File: src/rtl/phase_det_pkg.sv
// Shared FSM encodings and sizing helper for the multi-channel phase detector.
package phase_det_pkg;

    localparam logic [1:0] IDLE  = 2'd0;
    localparam logic [1:0] ARM   = 2'd1;
    localparam logic [1:0] COUNT = 2'd2;
    localparam logic [1:0] DONE  = 2'd3;

    function automatic int chan_w(input int n);
        return (n > 1) ? $clog2(n) : 1;
    endfunction

endpackage

File: src/rtl/phase_det_ch.sv
// One measured channel: edge synchronizer, stop divider, tic counter and
// the ARM/COUNT/DONE measurement FSM.
module phase_det_ch
    import phase_det_pkg::*;
#(
    parameter int TIC_BITS = 9,
    parameter int DIV_BITS = 16
) (
    input  logic                clk,
    input  logic                rst,
    input  logic                en,
    input  logic [DIV_BITS-1:0] div,
    input  logic                eclk,
    input  logic                start,
    input  logic                take,
    output logic                done,
    output logic                drop,
    output logic [TIC_BITS-1:0] result,
    output logic                ovf
);

    localparam logic [TIC_BITS-1:0] TIC_MAX = '1;

    function automatic logic [DIV_BITS-1:0] div_eff(input logic [DIV_BITS-1:0] d);
        return (d == '0) ? DIV_BITS'(1) : d;
    endfunction

    function automatic logic [TIC_BITS-1:0] sat_inc(input logic [TIC_BITS-1:0] v);
        return (v == TIC_MAX) ? TIC_MAX : v + TIC_BITS'(1);
    endfunction

    logic                meta_p0, sync_p1, edge_p2;
    logic                pulse, stop, armed;
    logic [DIV_BITS-1:0] div_q, div_cnt;
    logic [1:0]          state;
    logic [TIC_BITS-1:0] tic;

    // stage p0/p1: two-flop synchronizer, p2: edge detect register
    always_ff @(posedge clk or posedge rst) begin
        if (rst) begin
            meta_p0 <= 1'b0;
            sync_p1 <= 1'b0;
            edge_p2 <= 1'b0;
        end else begin
            meta_p0 <= eclk;
            sync_p1 <= meta_p0;
            edge_p2 <= sync_p1;
        end
    end

    assign pulse = sync_p1 & ~edge_p2;
    assign stop  = pulse && (div_cnt == div_q - DIV_BITS'(1));

    always_ff @(posedge clk or posedge rst) begin
        if (rst) begin
            div_cnt <= '0;
            div_q   <= DIV_BITS'(1);
        end else if (!en) begin
            div_cnt <= '0;
            div_q   <= div_eff(div);
        end else if (pulse) begin
            if (stop) begin
                div_cnt <= '0;
                div_q   <= div_eff(div);
            end else begin
                div_cnt <= div_cnt + DIV_BITS'(1);
            end
        end
    end

    // A DONE channel whose result is being taken this cycle behaves as armed,
    // so a start arriving on the hand-off cycle is not lost.
    assign armed = (state == ARM) || ((state == DONE) && take);
    assign done  = (state == DONE);
    assign drop  = en && (state == DONE) && !take && start;

    always_ff @(posedge clk or posedge rst) begin
        if (rst) begin
            state <= IDLE;
            tic   <= '0;
        end else if (!en) begin
            state <= IDLE;
        end else begin
            case (state)
                IDLE: state <= ARM;
                COUNT: begin
                    tic <= sat_inc(tic);
                    if (stop) state <= DONE;
                end
                default: begin
                    if (armed) begin
                        if (start) begin
                            tic   <= '0;
                            state <= stop ? DONE : COUNT;
                        end else begin
                            state <= ARM;
                        end
                    end
                end
            endcase
        end
    end

    always_ff @(posedge clk) begin
        if (en && (state == COUNT) && stop) begin
            result <= sat_inc(tic);
            ovf    <= (tic == TIC_MAX);
        end else if (en && armed && start && stop) begin
            result <= '0;
            ovf    <= 1'b0;
        end
    end

endmodule

File: src/rtl/phase_det_mc.sv
// Multi-channel phase detector: shared reference start divider, N_CH measuring
// channels and a round-robin arbiter feeding a single valid/ready result stream.
module phase_det_mc
    import phase_det_pkg::*;
#(
    parameter int TIC_BITS = 9,
    parameter int N_CH     = 2,
    parameter int DIV_BITS = 16
) (
    input  logic                       i_clk,
    input  logic                       i_rst,
    input  logic                       i_en,
    input  logic [DIV_BITS-1:0]        i_div_ref,
    input  logic [N_CH*DIV_BITS-1:0]   i_div_ch,
    input  logic                       i_eclk_ref,
    input  logic [N_CH-1:0]            i_eclk_ch,
    output logic [TIC_BITS-1:0]        o_tdata,
    output logic [chan_w(N_CH)-1:0]    o_tchan,
    output logic                       o_tovf,
    output logic                       o_tvalid,
    input  logic                       i_tready,
    output logic [N_CH-1:0]            o_drop
);

    localparam int CH_W = chan_w(N_CH);

    function automatic logic [DIV_BITS-1:0] div_eff(input logic [DIV_BITS-1:0] d);
        return (d == '0) ? DIV_BITS'(1) : d;
    endfunction

    function automatic int rr_idx(input logic [CH_W-1:0] base, input int off);
        int s;
        s = int'(base) + 1 + off;
        return (s >= N_CH) ? s - N_CH : s;
    endfunction

    logic                ref_meta_p0, ref_sync_p1, ref_edge_p2;
    logic                ref_pulse, start;
    logic [DIV_BITS-1:0] ref_cnt, ref_div_q;

    // stage p0/p1: reference synchronizer, p2: edge register (same depth as channels)
    always_ff @(posedge i_clk or posedge i_rst) begin
        if (i_rst) begin
            ref_meta_p0 <= 1'b0;
            ref_sync_p1 <= 1'b0;
            ref_edge_p2 <= 1'b0;
        end else begin
            ref_meta_p0 <= i_eclk_ref;
            ref_sync_p1 <= ref_meta_p0;
            ref_edge_p2 <= ref_sync_p1;
        end
    end

    assign ref_pulse = ref_sync_p1 & ~ref_edge_p2;
    assign start     = ref_pulse && (ref_cnt == ref_div_q - DIV_BITS'(1));

    always_ff @(posedge i_clk or posedge i_rst) begin
        if (i_rst) begin
            ref_cnt   <= '0;
            ref_div_q <= DIV_BITS'(1);
        end else if (!i_en) begin
            ref_cnt   <= '0;
            ref_div_q <= div_eff(i_div_ref);
        end else if (ref_pulse) begin
            if (start) begin
                ref_cnt   <= '0;
                ref_div_q <= div_eff(i_div_ref);
            end else begin
                ref_cnt <= ref_cnt + DIV_BITS'(1);
            end
        end
    end

    logic [N_CH-1:0]     done, take, req, ovf;
    logic [TIC_BITS-1:0] result [N_CH];

    for (genvar k = 0; k < N_CH; k++) begin : g_ch
        phase_det_ch #(
            .TIC_BITS (TIC_BITS),
            .DIV_BITS (DIV_BITS)
        ) u_ch (
            .clk    (i_clk),
            .rst    (i_rst),
            .en     (i_en),
            .div    (i_div_ch[k*DIV_BITS +: DIV_BITS]),
            .eclk   (i_eclk_ch[k]),
            .start  (start),
            .take   (take[k]),
            .done   (done[k]),
            .drop   (o_drop[k]),
            .result (result[k]),
            .ovf    (ovf[k])
        );
    end

    logic            out_free, grant_vld;
    logic [CH_W-1:0] grant_idx, ptr;

    // Results held while disabled are being discarded, so they never compete.
    assign req = done & {N_CH{i_en}};

    always_comb begin
        out_free  = !o_tvalid || i_tready;
        grant_vld = 1'b0;
        grant_idx = '0;
        for (int i = 0; i < N_CH; i++) begin
            if (!grant_vld && req[rr_idx(ptr, i)]) begin
                grant_vld = 1'b1;
                grant_idx = CH_W'(rr_idx(ptr, i));
            end
        end
        take = '0;
        if (out_free && grant_vld) take[grant_idx] = 1'b1;
    end

    // stage: output register, loaded the cycle after a grant
    always_ff @(posedge i_clk or posedge i_rst) begin
        if (i_rst) begin
            o_tvalid <= 1'b0;
            o_tdata  <= '0;
            o_tchan  <= '0;
            o_tovf   <= 1'b0;
            ptr      <= CH_W'(N_CH - 1);
        end else if (out_free) begin
            o_tvalid <= grant_vld;
            if (grant_vld) begin
                o_tdata <= result[grant_idx];
                o_tchan <= grant_idx;
                o_tovf  <= ovf[grant_idx];
                ptr     <= grant_idx;
            end
        end
    end

endmodule
File: config.mk
export PLATFORM = ihp-sg13g2
export DESIGN_NAME = phase_det_mc
export DESIGN_NICKNAME = d
export VERILOG_FILES = /design/src/rtl/phase_det_pkg.sv /design/src/rtl/phase_det_ch.sv /design/src/rtl/phase_det_mc.sv
export SDC_FILE = /design/constraint.sdc
export NUM_CORES = 1
export LEC_CHECK = 0
export BUFFER_PORTS_ARGS = -buffer_cell sg13g2_buf_2
export CAP_MARGIN = 10
export CORE_MARGIN = 30
export CORE_UTILIZATION = 64
export CTS_BUF_LIST = sg13g2_buf_4 sg13g2_buf_8
export DETAILED_ROUTE_END_ITERATION = 8
export PLACE_DENSITY_LB_ADDON = 0.1
export SLEW_MARGIN = 20
export SYNTH_ARGS = -nofsm -noshare
export SYNTH_HDL_FRONTEND = slang
export SYNTH_HIERARCHICAL = 1
export SYNTH_SLANG_ARGS = --single-unit
File: constraint.sdc
create_clock -name i_clk -period 5.85 [get_ports i_clk]
set_input_delay 1.17 -clock i_clk [delete_from_list [all_inputs] [get_ports i_clk]]
set_output_delay 1.17 -clock i_clk [all_outputs]
set_load 0.05 [all_outputs]
---- Word-level counts from Yosys, hierarchy flattened ----
Cells that the tools add are included.
cells by class
  muxes and demuxes ....................... 68
  reductions and logical operators ........ 50
  divide/modulo/power cells ............... 0
  add/sub/neg operators ................... 12
  equality and inequality tests ........... 21
  order comparisons ....................... 7
  shift-type cells ........................ 0
  multiply operators ...................... 0
  bitwise gates (word level) .............. 10
operator list
  kind                                                          number
  2-to-1 mux 16 bit                                             21
  2-to-1 mux 9 bit                                              12
  less-than comparator 32 x 3 -> 1 bit (second input constant)  2
  2-to-1 mux 32 bit                                             2
  adder 16 x 1 -> 16 bit (second input constant)                3
  == test 16 bit                                                3
  logical NOT 16 bit                                            3
  subtractor 16 x 1 -> 16 bit (second input constant)           3
  one-hot mux 9 bit (2 select lines)                            2
  >= comparator 32 x 3 -> 1 bit (second input constant)         1
  subtractor 32 x 3 -> 32 bit (second input constant)           1
  logical AND 1 bit                                             24
  2-to-1 mux 1 bit                                              19
  adder 9 x 1 -> 9 bit (second input constant)                  2
  == test 9 bit (second input constant)                         2
  2-to-1 mux 2 bit                                              9
  inequality test 2 x 1 -> 1 bit (second input constant)        6
  AND reduction 2 bit                                           6
  nonzero test 2 bit                                            6
  == test 2 bit (second input constant)                         4
  inequality test 4 x 1 -> 1 bit (second input constant)        2
  one-hot mux 2 bit (2 select lines)                            2
  AND reduction 4 bit                                           2
  inequality test 3 x 2 -> 1 bit (second input constant)        2
  16 further kinds                                              29
word-level totals
  latch bits .............................. 0
  bits in writable memories ............... 0
  flip-flop bits (word level) ............. 160
  memories kept ........................... 0
  memory bits (read-only) ................. 0
  output and inout bits ................... 14
  input bits .............................. 55

---- Depth between registers and ports, before layout ----
Gate-level depths: netlist of run 1.
  depth in word-level cells ............... 22
  gate-level depth with buffers ........... 12

---- Modules after synthesis ----
The synthesis of run 1 kept the hierarchy.
modules (own cells, without submodules)
  module        seq. area each (µm²)  times used  cells each  area an instance (µm²)
  phase_det_ch  2743.4                2           316         5428.5
  phase_det_mc  2351.5                1           262         4695.7

---- Worst setup path before layout of run 1 ----
OpenSTA, ideal clock, no wires.
  kind .................................... input port to output port
  start ................................... input i_tready
  end ..................................... output o_drop[0]
  setup slack ............................. 2662 ps
  stages .................................. 6
  arrival ................................. 2018 ps
  buffers on the path ..................... 1
  cells stage by stage .................... nand2b_1 nand2b_1 buf_1 nor2b_1 nand2b_1 nor2_1
on the way
  longest elaborated chain between the ends .. 6
ends and longest elaborated chain
  what                            RTL line             RTL
  start: declaration              phase_det_mc.sv:21   input logic i_tready,
  logical OR 1 bit                phase_det_mc.sv:103  out_free = !o_tvalid || i_tready;
  logical AND 1 bit               phase_det_mc.sv:113  if (out_free && grant_vld) take[grant_idx] = 1'b1;
  2-to-1 mux 2 bit                phase_det_mc.sv:113
  via take[0]                     phase_det_mc.sv:74   logic [N_CH-1:0] done, take, req, ovf;
  logical NOT 1 bit               phase_det_ch.sv:75   assign drop = en && (state == DONE) && !take && start;
  logical AND 1 bit (2 in a row)  phase_det_ch.sv:75
  end: declaration                phase_det_mc.sv:22   output logic [N_CH-1:0] o_drop
The timed path passes the listed nets, and every way through them passes these cells.

---- Worst setup path in the final report of run 1 ----
  start ................................... input i_en
  end ..................................... output o_drop[1]
on the way
  longest elaborated chain between the ends .. 16
  elaborated cells on any way between the ends .. 24
  those cells by class .................... 2 x order compare; 13 x mux; 1 x bitwise; 8 x reduce/logical
ends and longest elaborated chain
  what                                                                                              RTL line             RTL
  start: declaration                                                                                phase_det_mc.sv:12   input logic i_en,
  AND 2 bit                                                                                         phase_det_mc.sv:100  assign req = done & {N_CH{i_en}};
  2-to-1 mux 1 bit (implied by the code) (3 in a row)                                               phase_det_mc.sv:107  if (!grant_vld && req[rr_idx(ptr, i)]) begin
  2-to-1 mux 1 bit                                                                                  phase_det_mc.sv:107
  logical NOT 1 bit                                                                                 phase_det_mc.sv:107
  logical AND 1 bit                                                                                 phase_det_mc.sv:107
  2-to-1 mux 1 bit                                                                                  phase_det_mc.sv:107
  less-than comparator 1 x 2 -> 1 bit (implied by the code) or >= comparator 1 bit (tied branches)  phase_det_mc.sv:113
  logical AND 1 bit (implied by the code)                                                           phase_det_mc.sv:113
  2-to-1 mux 1 bit (implied by the code)                                                            phase_det_mc.sv:113
  demux 1 bit (select 1 bit)                                                                        phase_det_mc.sv:113
  2-to-1 mux 2 bit                                                                                  phase_det_mc.sv:113
  logical NOT 1 bit                                                                                 phase_det_ch.sv:75
  logical AND 1 bit (*) (2 in a row)                                                                phase_det_ch.sv:75
Mark *: on every way between the ends. The rest lies on a longest branch, timed or not. The select of a mux whose other input is x is not followed.

==> results of run 1 <==
metrics by stage:
stage               cell area (um^2)  cells  power [mW]  utilization
global route                   17490   1049       2.677       0.7258
CTS                            17490   1049       2.612       0.7258
finish                         17490   1049       2.604       0.7258
detailed placement             16340   1000       1.687       0.6778
floorplan                      15680    912       1.646            -
global placement               16340   1000       1.680       0.6778
cells in the mapped netlist (all sizes together):
| cell | count |
|---|---|
| a21o | 4 |
| a21oi | 36 |
| a221oi | 10 |
| a22oi | 8 |
| and2 | 18 |
| and3 | 4 |
| and4 | 8 |
| buf | 28 |
| dfrbpq | 160 |
| inv | 31 |
| mux2 | 60 |
| mux4 | 1 |
| nand2 | 51 |
| nand2b | 37 |
| nand3 | 45 |
| nand3b | 7 |
| nand4 | 25 |
| nor2 | 100 |
| nor2b | 25 |
| nor3 | 34 |
| nor4 | 20 |
| o21ai | 71 |
| or2 | 12 |
| or3 | 6 |
| or4 | 3 |
| tiehi | 2 |
| xnor2 | 48 |
| xor2 | 40 |
worst max-delay path: stages:
cell and delay (ps):
buf_2 70, buf_1 180, nand3_1 260, nor2_1 270, nand2b_1 140, nor2_1 50, buf_2 140
final cells by class:
type / instances / area, um^2 / area share
repair buffers: 116 / 965.3 / 0.05518
tie cells: 20 / 145.2 / 0.008298
flip-flops and latches: 160 / 7838 / 0.4481
clock buffers: 49 / 1156 / 0.06607
multi-input cells: 673 / 7219 / 0.4127
inverters: 31 / 168.7 / 0.009646
cell families (layout without fill, tap and decap cells):
| logic type | after synthesis | count (layout) | synth area share |
|---|---|---|---|
| buffers and inverters | 59 | 196 | 0.03092 |
| AND/OR/NAND/NOR | 395 | 395 | 0.2290 |
| other | 2 | 20 | 0.0009333 |
| AO/OA/AOI/OAI | 129 | 129 | 0.08059 |
| multiplexers | 61 | 61 | 0.07245 |
| XOR/XNOR | 88 | 88 | 0.08213 |
| flip-flops | 160 | 160 | 0.5040 |
final timing paths:
path / start / end / slack, ps / cells past startpoint
setup / recovery: i_en / o_drop[1] / 2410 / 7
hold / removal: g_ch[0].u_ch/meta_p0 / g_ch[0].u_ch/sync_p1 / 190 / 0
setup reg to reg: g_ch[1].u_ch/div_q[0] / g_ch[1].u_ch/div_q[9] / 3120 / 9
hold reg to reg: g_ch[0].u_ch/meta_p0 / g_ch[0].u_ch/sync_p1 / 190 / 0
max in group asynchronous: i_rst / g_ch[1].u_ch/div_q[2] / 3920 / 5
min in group asynchronous: i_rst / g_ch[1].u_ch/state[0] / 1180 / 2
power by group:
group / switching (mW) / internal, mW
sequential: 0.0303 / 1.51
combinational: 0.0654 / 0.0670
clock: 0.315 / 0.612
total: 0.411 / 2.19
routing by layer:
metal	track usage	share of wire	up-vias
Metal3	0.1237	0.44	178
Metal5	0	0	-
Metal1	-	-	3538
Metal2	0.1958	0.53	3090
Metal4	0.001244	0.034	0
cells in the final DEF (no fill, tap or decap):
master	synthesis	routed
nand2b_1	36	36
nand4_1	25	25
a21o_1	4	4
mux2_1	60	60
nand2_1	51	51
and2_1	18	18
nor2_1	98	98
or4_1	3	3
o21ai_1	71	71
a221oi_1	10	10
nor3_2	1	1
nand3_1	45	45
nor4_1	18	18
buf_1	16	48
mux4_1	1	1
buf_2	6	68
nand3b_1	7	7
a21oi_1	36	36
nor2b_2	2	2
a22oi_1	8	8
buf_8	6	49
and3_1	4	4
nor2b_1	23	23
dfrbpq_1	160	160
xor2_1	40	40
xnor2_1	48	48
nor3_1	33	33
tiehi	2	20
or2_1	12	12
nor4_2	2	2
nor2_2	2	2
and4_1	8	8
nand2b_2	1	1
or3_1	6	6
inv_1	31	31
registers in the layout, summed over array words and instances (netlist names), 2 cells and up:
signal             flops
g_ch.u_ch/tic         18
g_ch.u_ch/sync_p1      2
g_ch.u_ch/div_q       32
g_ch.u_ch/div_cnt     32
g_ch.u_ch/edge_p2      2
ref_cnt               16
g_ch.u_ch/meta_p0      2
g_ch.u_ch/result      18
g_ch.u_ch/state        4
o_tdata                9
ref_div_q             16
g_ch.u_ch/ovf          2
==> results.md, run 1 <==
* Post-route ant nets at 0
* Setup slack after placement at 2416 ps
* Max IR drop VDD at 0.001871 V
* Antenna violations before repair at 0
* GRT Total Usage at 0.07821
* Syn Area/Cell at 17.40 um^2
* Largest cells by area after synthesis: dfrbpq_1, mux2_1, nor2_1, xnor2_1, o21ai_1
* CP endpoint kind: output pin
* Crit path DAT at 2270 ps
* Fin crit period at 3443 ps
* Num CTS Buffers at 49
* Max_cap viols at 0
* Post-synthesis sequential area ratio at 0.5040
* Yosys top cell area share at 0.5040
* Worst-Skew Late Latency at 310 ps
* RSZ-0062 raised after global routing: no
* Maximum clock rate at 290.4 MHz
* WP data required at 4680 ps
* Drt total wl at 27.04 mm
* Worst setup path class: input port to output pin
* Largest net degree at the start of global routing at 17
* Pwr per Cell Area at 148.9 mW/mm^2
* Post-DP HPWL at 21.24 mm
* Setup bufs post-CTS at 0
* Tap cells at 0
* Setup violators final at 0
* Pins over their fanout limit at 1
* Leak pwr at 520.5 nW
* Max-Slew Margin vs Limit at 0.8353
* Metal4 wire length at 914 um
* Fin crit share at 0.5886
* Drt first pass iters at 5
* Metal3 wire len at 11.89 mm
* Fin. Hold Viols at 0
* Hold crit path type: register to register
* Remaining DRCs at 0
* IO Port Bufs at 68
* Failing checks: fanout limit
* Routability congestion estimate at 0.5435
* CP max FO at 8
* Setup TNS at 0 ps
* Core area at 0.02410 mm^2
* P&R area growth vs syn at 12.47%
* Vias in the first global route at 6,809
* CTS tree: done
* Initial Util at 0.6453
* Die ar. at 0.04661 mm^2
* DIE WIDTH at 215.9 um
* Vias per cell at 6.488
* DRT iter0 DRCs at 360
* Nets at 1,106
* Worst Skew at 6.896 ps
* Worst-Margin Slew at 412.9 ps
* ANT cells at 0
* Post-CTS sizing at 0
* Wire per inst at 25.78 um
* Syn Std Cell Area at 0.01555 mm^2
* YS warnings at 5
* Final slew viol count at 0
* Fin worst setup slack at 2407 ps
* Status: complete, but fails checks
* Wire length on Metal2 at 14.24 mm
* CTS Buffer Depth at 3
* Hold Buf Count CTS at 0
* Synthesized instance count at 894
* IO Pins at 69
* H-Tree Depth at 5
* WHS at 192.4 ps
* Yosys top cell by area: dfrbpq_1
* Fillers at 1,072
* Worst setup SP type: input port
* Via count at 6,806
* Clk slew on worst S/H paths at 20 ps
* Grt total ovfl at 0
* Die height at 215.9 um
* Share of layout cells above drive strength 1 at 0.1192
* Cell variety after synth at 35
* Clk sink count at 160
* Global-route wire length before repair at 42.92 mm
* Root buffer cell: buf_8
* Num rows at 41
* Flops & latches, synth at 160
No activity file was read; power rests on OpenSTA's default activity.
==> run 2: changes to the inputs <==
--- a/config.mk
+++ b/config.mk
@@ -8,7 +8,7 @@
 export BUFFER_PORTS_ARGS = -buffer_cell sg13g2_buf_2
 export CAP_MARGIN = 10
 export CORE_MARGIN = 30
-export CORE_UTILIZATION = 64
+export CORE_UTILIZATION = 61
 export CTS_BUF_LIST = sg13g2_buf_4 sg13g2_buf_8
 export DETAILED_ROUTE_END_ITERATION = 8
 export PLACE_DENSITY_LB_ADDON = 0.1
==> constraint.sdc (replaced) <==
create_clock -name i_clk -period 3.3 [get_ports i_clk]
set_input_delay 0.66 -clock i_clk [delete_from_list [all_inputs] [get_ports i_clk]]
set_output_delay 0.66 -clock i_clk [all_outputs]
set_load 0.05 [all_outputs]
==> results.md, run 2 (synthesized netlist as in run 1, its figures left out) <==
* Via count at 6,807 (+0.015%)
* Hold crit path type: register to register
* Clk slew on worst S/H paths at 30 ps (about the same)
* Psw at 736.1 uW (+79%)
* Core area at 0.02530 mm^2 (+5.0%)
* Setup violators final at 0 (unchanged)
* Post-CTS sizing at 0 (unchanged)
* Crit-path cells: or4_1, or4_1, a21o_1, nand3_1, nand4_1, nor2_1, nand3_1, nor2_1, buf_2
* CP endpoint kind: output pin
* CP max FO at 6 (-2)
* Crit path DAT at 2080 ps (-190 ps)
* Clk pwr share at 0.357 (about the same)
* Worst path max stage delay at 310 ps (+40 ps)
* Hold Buf Count CTS at 0 (unchanged)
* Placed cell area at 0.01635 mm^2 (about the same)
* Tot Pwr at 4.624 mW (+78%)
* Global route hottest layer: Metal2
* Fin crit share at 0.8298
* IO Port Bufs at 68 (unchanged)
* Largest net degree at the start of global routing at 17 (unchanged)
* Wire per inst at 25.62 um (-0.60%)
* CTS Buffer Depth at 3 (unchanged)
* Routing usage on Metal4 at 0 (-0.001244)
* Num CTS Buffers at 49 (unchanged)
* RSZ-0062 raised after global routing: no
* Num rows at 42 (+2.4%)
* Drt first pass iters at 4 (-1)
* Worst setup SP type: register
* Sequential group share of total power at 0.592 (about the same)
* Register area at 0.007838 mm^2 (unchanged)
* Nets at 1,108 (+0.18%)
* Leak pwr at 589.6 nW (+13%)
* Routability congestion estimate at 0.5487 (+0.96%)
* Fin crit period at 2738 ps
* Metal2 Track Usage GR at 0.1864 (-0.009391)
* Global-route Metal3 utilization at 0.1163 (-0.007318)
* Drt total wl at 26.93 mm (-0.41%)
* Clk sink count at 160 (unchanged)
* Root buffer cell: buf_8
* Global-route wire length before repair at 42.72 mm (-0.45%)
* Area of the multi-input gates at 0.007219 mm^2 (unchanged)
* Commonest non-fill, non-tap cell in the layout: dfrbpq_1
* Failing checks: fanout limit
* Fillers at 1,194 (+11%)
* Antenna violations before repair at 0 (unchanged)
* Die height at 219.7 um (+1.8%)
* ANT cells at 0 (unchanged)
* Post-route ant nets at 0 (unchanged)
* Final slew viol count at 0 (unchanged)
* Vias in the first global route at 6,824 (+0.22%)
* Fin. Hold Viols at 0 (unchanged)
* Design area at 0.01751 mm^2 (about the same)
* DRT iter0 DRCs at 411 (+14%)
* Sw frac at 0.1592 (+0.001394)
* Tap cells at 0 (unchanged)
* Pwr per Cell Area at 264.1 mW/mm^2 (+77%)
* Max IR drop VDD at 0.002826 V (+51%)
* GRT Total Usage at 0.07392 (-0.004283)
* Most frequent cells in the layout: dfrbpq_1, nor2_1, o21ai_1, buf_2, mux2_1
* Initial Util at 0.6147 (-0.03054)
* Setup slack after placement at 725.4 ps (-1691 ps)
* H-Tree Depth at 5 (unchanged)
* Fin worst setup slack at 561.7 ps (-1845 ps)
* Crit path max-delay cell type: nor2_1
* Worst setup path class: register to output pin
* Grt total ovfl at 0 (unchanged)
* Worst-Skew Late Latency at 310 ps (about the same)
* Maximum clock rate at 365.2 MHz
* Worst Skew at 6.276 ps (-0.6205 ps)
* Remaining DRCs at 0 (unchanged)
* Post-DP HPWL at 20.83 mm (-1.9%)
* Setup bufs post-CTS at 0 (unchanged)
* Max_cap viols at 0 (unchanged)
* R2R Setup Slk at 740 ps (-2380 ps)
* Pins over their fanout limit at 1 (unchanged)
* Logic pwr share at 0.051 (about the same)
* Worst-Margin Slew at 423.7 ps (+10.86 ps)
* Final core utilization at 0.6921 (-0.03371)
* P&R area growth vs syn at 12.58% (about the same)
* Int Power at 3.887 mW (+77%)
* Setup TNS at 0 ps (unchanged)
* Share of layout cells above drive strength 1 at 0.1199 (+0.0007247)
* DIE WIDTH at 219.7 um (+1.8%)
* Vias per cell at 6.477 (-0.18%)
* Status: complete, but fails checks
* CTS tree: done
* IO Pins at 69 (unchanged)
* Top flop regs: g_ch.u_ch/div_cnt (32), g_ch.u_ch/div_q (32)
* WP data required at 2640 ps (-2040 ps)
* Die ar. at 0.04826 mm^2 (+3.5%)
* Max-Slew Margin vs Limit at 0.8310 (-0.004333)
run 2: cell count changes in the layout (fill, tap and decap cells not counted), sizes merged:
| cell | before | now |
|---|---|---|
| buf | 165 | 167 |
run 2: power by group through the flow:
stage	logic, mW	registers [mW]	clock network, mW
final	0.236	2.74	1.65
after global routing	0.257	2.74	1.75
after CTS	0.235	2.74	1.67
after detailed placement	0.233	2.76	0
after global placement	0.225	2.75	0
after floorplan	0.176	2.74	0
run 2: per-layer routing:
layer	up-vias	routed length, um
Metal5	-	0
Metal1	3541	-
Metal3	144	12010
Metal2	3122	14300
Metal4	0	610
run 2: path summary, 6_finish.rpt:
path,cells after the start,to,start
min in group asynchronous,2,g_ch[0].u_ch/tic[4],i_rst
worst min register to register,0,ref_sync_p1,ref_meta_p0
worst max-delay path,9,o_drop[1],ref_div_q[4]
worst min-delay path,0,ref_sync_p1,ref_meta_p0
worst max register to register,9,g_ch[1].u_ch/div_q[4],g_ch[1].u_ch/div_q[1]
max in group asynchronous,5,g_ch[0].u_ch/div_q[4],i_rst
run 2: final cells by class:
type                       instances  area share
tie                               20    0.008290
sequential                       160      0.4477
multi-input combinational        673      0.4123
inverter                          31    0.009637
timing repair buffer             118     0.05606
clock buffer                      49     0.06601
run 2: per-stage QoR:
stage | cells | hold slack [ps]
3_3_place_gp | 1002 | 185.4
4_1_cts | 1051 | 193.1
2_1_floorplan | 912 | 183.6
6_report | 1051 | 192.7
3_5_place_dp | 1002 | 186.1
5_1_grt | 1051 | 194.8
run 2: worst max-delay path, delay by kind of cell, from the launching register on:
kind,cells,cell delay (ps)
compound gates,1,120
buf+inv,1,170
flops,1,230
simple gates,7,1240
==> run 3: changes to the inputs <==
==> constraint.sdc (replaced) <==
create_clock -name i_clk -period 2.7 [get_ports i_clk]
set_input_delay 0.54 -clock i_clk [delete_from_list [all_inputs] [get_ports i_clk]]
set_output_delay 0.54 -clock i_clk [all_outputs]
set_load 0.05 [all_outputs]
==> results.md, run 3 (synthesized netlist as in run 1, its figures left out) <==
* Status: complete, but fails checks
* Failing checks: fanout limit
* Root buffer cell: buf_8
* Routability congestion estimate at 0.5503 (+0.29%)
* Vias per cell at 6.301 (-2.7%)
* CP max FO at 6 (unchanged)
* Wire length on Metal2 at 14.39 mm (+0.59%)
* Commonest non-fill, non-tap cell in the layout: dfrbpq_1
* IO Pins at 69 (unchanged)
* Maximum clock rate at 398.2 MHz
* Core area at 0.02530 mm^2 (unchanged)
* Crit path DAT at 1970 ps (-110 ps)
* ANT cells at 0 (unchanged)
* CTS tree: done
* Share of layout cells above drive strength 1 at 0.1256 (+0.005704)
* Die ar. at 0.04826 mm^2 (unchanged)
* Num CTS Buffers at 49 (unchanged)
* Max_cap viols at 0 (unchanged)
* RSZ-0062 raised after global routing: no
* Setup slack after placement at 392.3 ps (-333.1 ps)
* CTS Buffer Depth at 3 (unchanged)
* Worst setup SP type: register
* Antenna violations before repair at 0 (unchanged)
* Pwr per Cell Area at 321.2 mW/mm^2 (+22%)
* Worst-Margin Slew at 357.5 ps (-66.27 ps)
* Hold crit path type: register to register
* Drt first pass iters at 5 (+1)
* Top flop regs: g_ch.u_ch/div_cnt (32), g_ch.u_ch/div_q (32)
* CP endpoint kind: output pin
* Tot Pwr at 5.648 mW (+22%)
* Clk sink count at 160 (unchanged)
* Crit-path cells: or4_1, or4_1, a21o_1, nand3_1, nand4_1, nor2_2, buf_2, nand3_1, nor2_1, buf_2
* Hold Buf Count CTS at 0 (unchanged)
* Placed cell area at 0.01640 mm^2 (+0.28%)
* H-Tree Depth at 5 (unchanged)
* Setup TNS at 0 ps (unchanged)
* Remaining DRCs at 0 (unchanged)
* Nets at 1,116 (+0.72%)
* Post-route ant nets at 0 (unchanged)
* Max-Slew Margin vs Limit at 0.8574 (+0.02643)
* DRT iter0 DRCs at 322 (-22%)
* Metal3 wire len at 11.72 mm (-2.4%)
* WP data required at 2160 ps (-480 ps)
* Fillers at 1,195 (+0.084%)
* Grt total ovfl at 0 (unchanged)
* Fin worst setup slack at 188.7 ps (-373.0 ps)
* Design area at 0.01758 mm^2 (+0.41%)
* Worst-Skew Late Latency at 310 ps (about the same)
* Metal4 wire length at 351 um (-42%)
* Tap cells at 0 (unchanged)
* Pins over their fanout limit at 1 (unchanged)
* Most frequent cells in the layout: dfrbpq_1, nor2_1, buf_2, o21ai_1, mux2_1
* Max IR drop VDD at 0.003853 V (+36%)
* Num rows at 42 (unchanged)
* GRT Total Usage at 0.07402 (+0.0001001)
* Fin crit share at 0.9301
* Clk slew on worst S/H paths at 30 ps (about the same)
* Setup violators final at 0 (unchanged)
* Final Instance Count excl. Fillers at 1,059 (+0.76%)
* P&R area growth vs syn at 13.04%
* Area of the multi-input gates at 0.007223 mm^2 (about the same)
* Wire per inst at 24.99 um (-2.5%)
* Register area at 0.007838 mm^2 (unchanged)
* Initial Util at 0.6147 (unchanged)
* Global-route wire length before repair at 42.97 mm (+0.57%)
* Post-DP HPWL at 20.64 mm (-0.90%)
* Worst path max stage delay at 270 ps (-40 ps)
* Largest net degree at the start of global routing at 17 (unchanged)
* Die height at 219.7 um (unchanged)
* Drt total wl at 26.46 mm (-1.7%)
* Worst setup path class: register to output pin
* Final slew viol count at 0 (unchanged)
* IO Port Bufs at 68 (unchanged)
* Crit path max-delay cell type: or4_1
* DIE WIDTH at 219.7 um (unchanged)
* Leak pwr at 583.5 nW (-1.0%)
* Fin. Hold Viols at 0 (unchanged)
* Cells after DPL at 1,007 (+0.50%)
* Worst Skew at 9.936 ps (+3.660 ps)
* Via count at 6,673 (-2.0%)
* Fin crit period at 2511 ps
* Vias in the first global route at 6,924 (+1.5%)
[run 3: changes by cell type in the layout (fill, tap and decap cells not counted)]
cell / change
nor2_1: -1
nor2_2: +1
buf_2: +6
buf_1: +2
[run 3: cell type report]
class | instances | share of cell area
Clock buffer | 49 | 0.06574
Timing Repair Buffer | 126 | 0.05975
Tie cell | 20 | 0.008256
Sequential cell | 160 | 0.4458
Multi-Input combinational cell | 673 | 0.4108
Inverter | 31 | 0.009598
[run 3: layer usage]
metal | GRT usage | share of wire | vias to the layer above
Metal5 | 0 | 0 | -
Metal4 | 0 | 0.013 | 0
Metal3 | 0.1175 | 0.44 | 100
Metal2 | 0.1854 | 0.54 | 3021
Metal1 | - | - | 3552
[run 3: metrics by stage]
stage / utilization / hold slack, ps
after floorplan: - / 183.6
after global placement: 0.6482 / 185.4
after detailed placement: 0.6482 / 186.3
after CTS: 0.6938 / 191.7
after global routing: 0.6949 / 199.5
final: 0.6949 / 190.5
[run 3: final timing paths]
path | from | to | slack [ps] | depth (start not counted)
min in group asynchronous | i_rst | g_ch[1].u_ch/state[1] | 540 | 2
worst min-delay path | g_ch[0].u_ch/meta_p0 | g_ch[0].u_ch/sync_p1 | 190 | 0
worst max register to register | ref_div_q[4] | g_ch[1].u_ch/result[3] | 450 | 14
worst min register to register | g_ch[0].u_ch/meta_p0 | g_ch[0].u_ch/sync_p1 | 190 | 0
max in group asynchronous | i_rst | g_ch[0].u_ch/div_q[6] | 1470 | 5
worst max-delay path | ref_div_q[4] | o_drop[1] | 190 | 10
[run 3: critical path: cells and delay by family, from the launching register on]
kind,cells,cell delay [ps]
DFF,1,220
and+or+nand+nor,7,1050
AOI/OAI and AO/OA,1,120
buffers and inverters,2,280
[run 3: power breakdown]
group | total, mW | internal [mW] | switching (mW)
clock network | 2.02 | 1.33 | 0.690
registers | 3.35 | 3.28 | 0.0668
logic | 0.286 | 0.147 | 0.139
[run 3: what timing repair did]
action,4_1_cts,5_1_grt
setup buffers,0,3
resized for setup,0,1
endpoints found under the setup margin,0,2
hold endpoints to repair,0,0
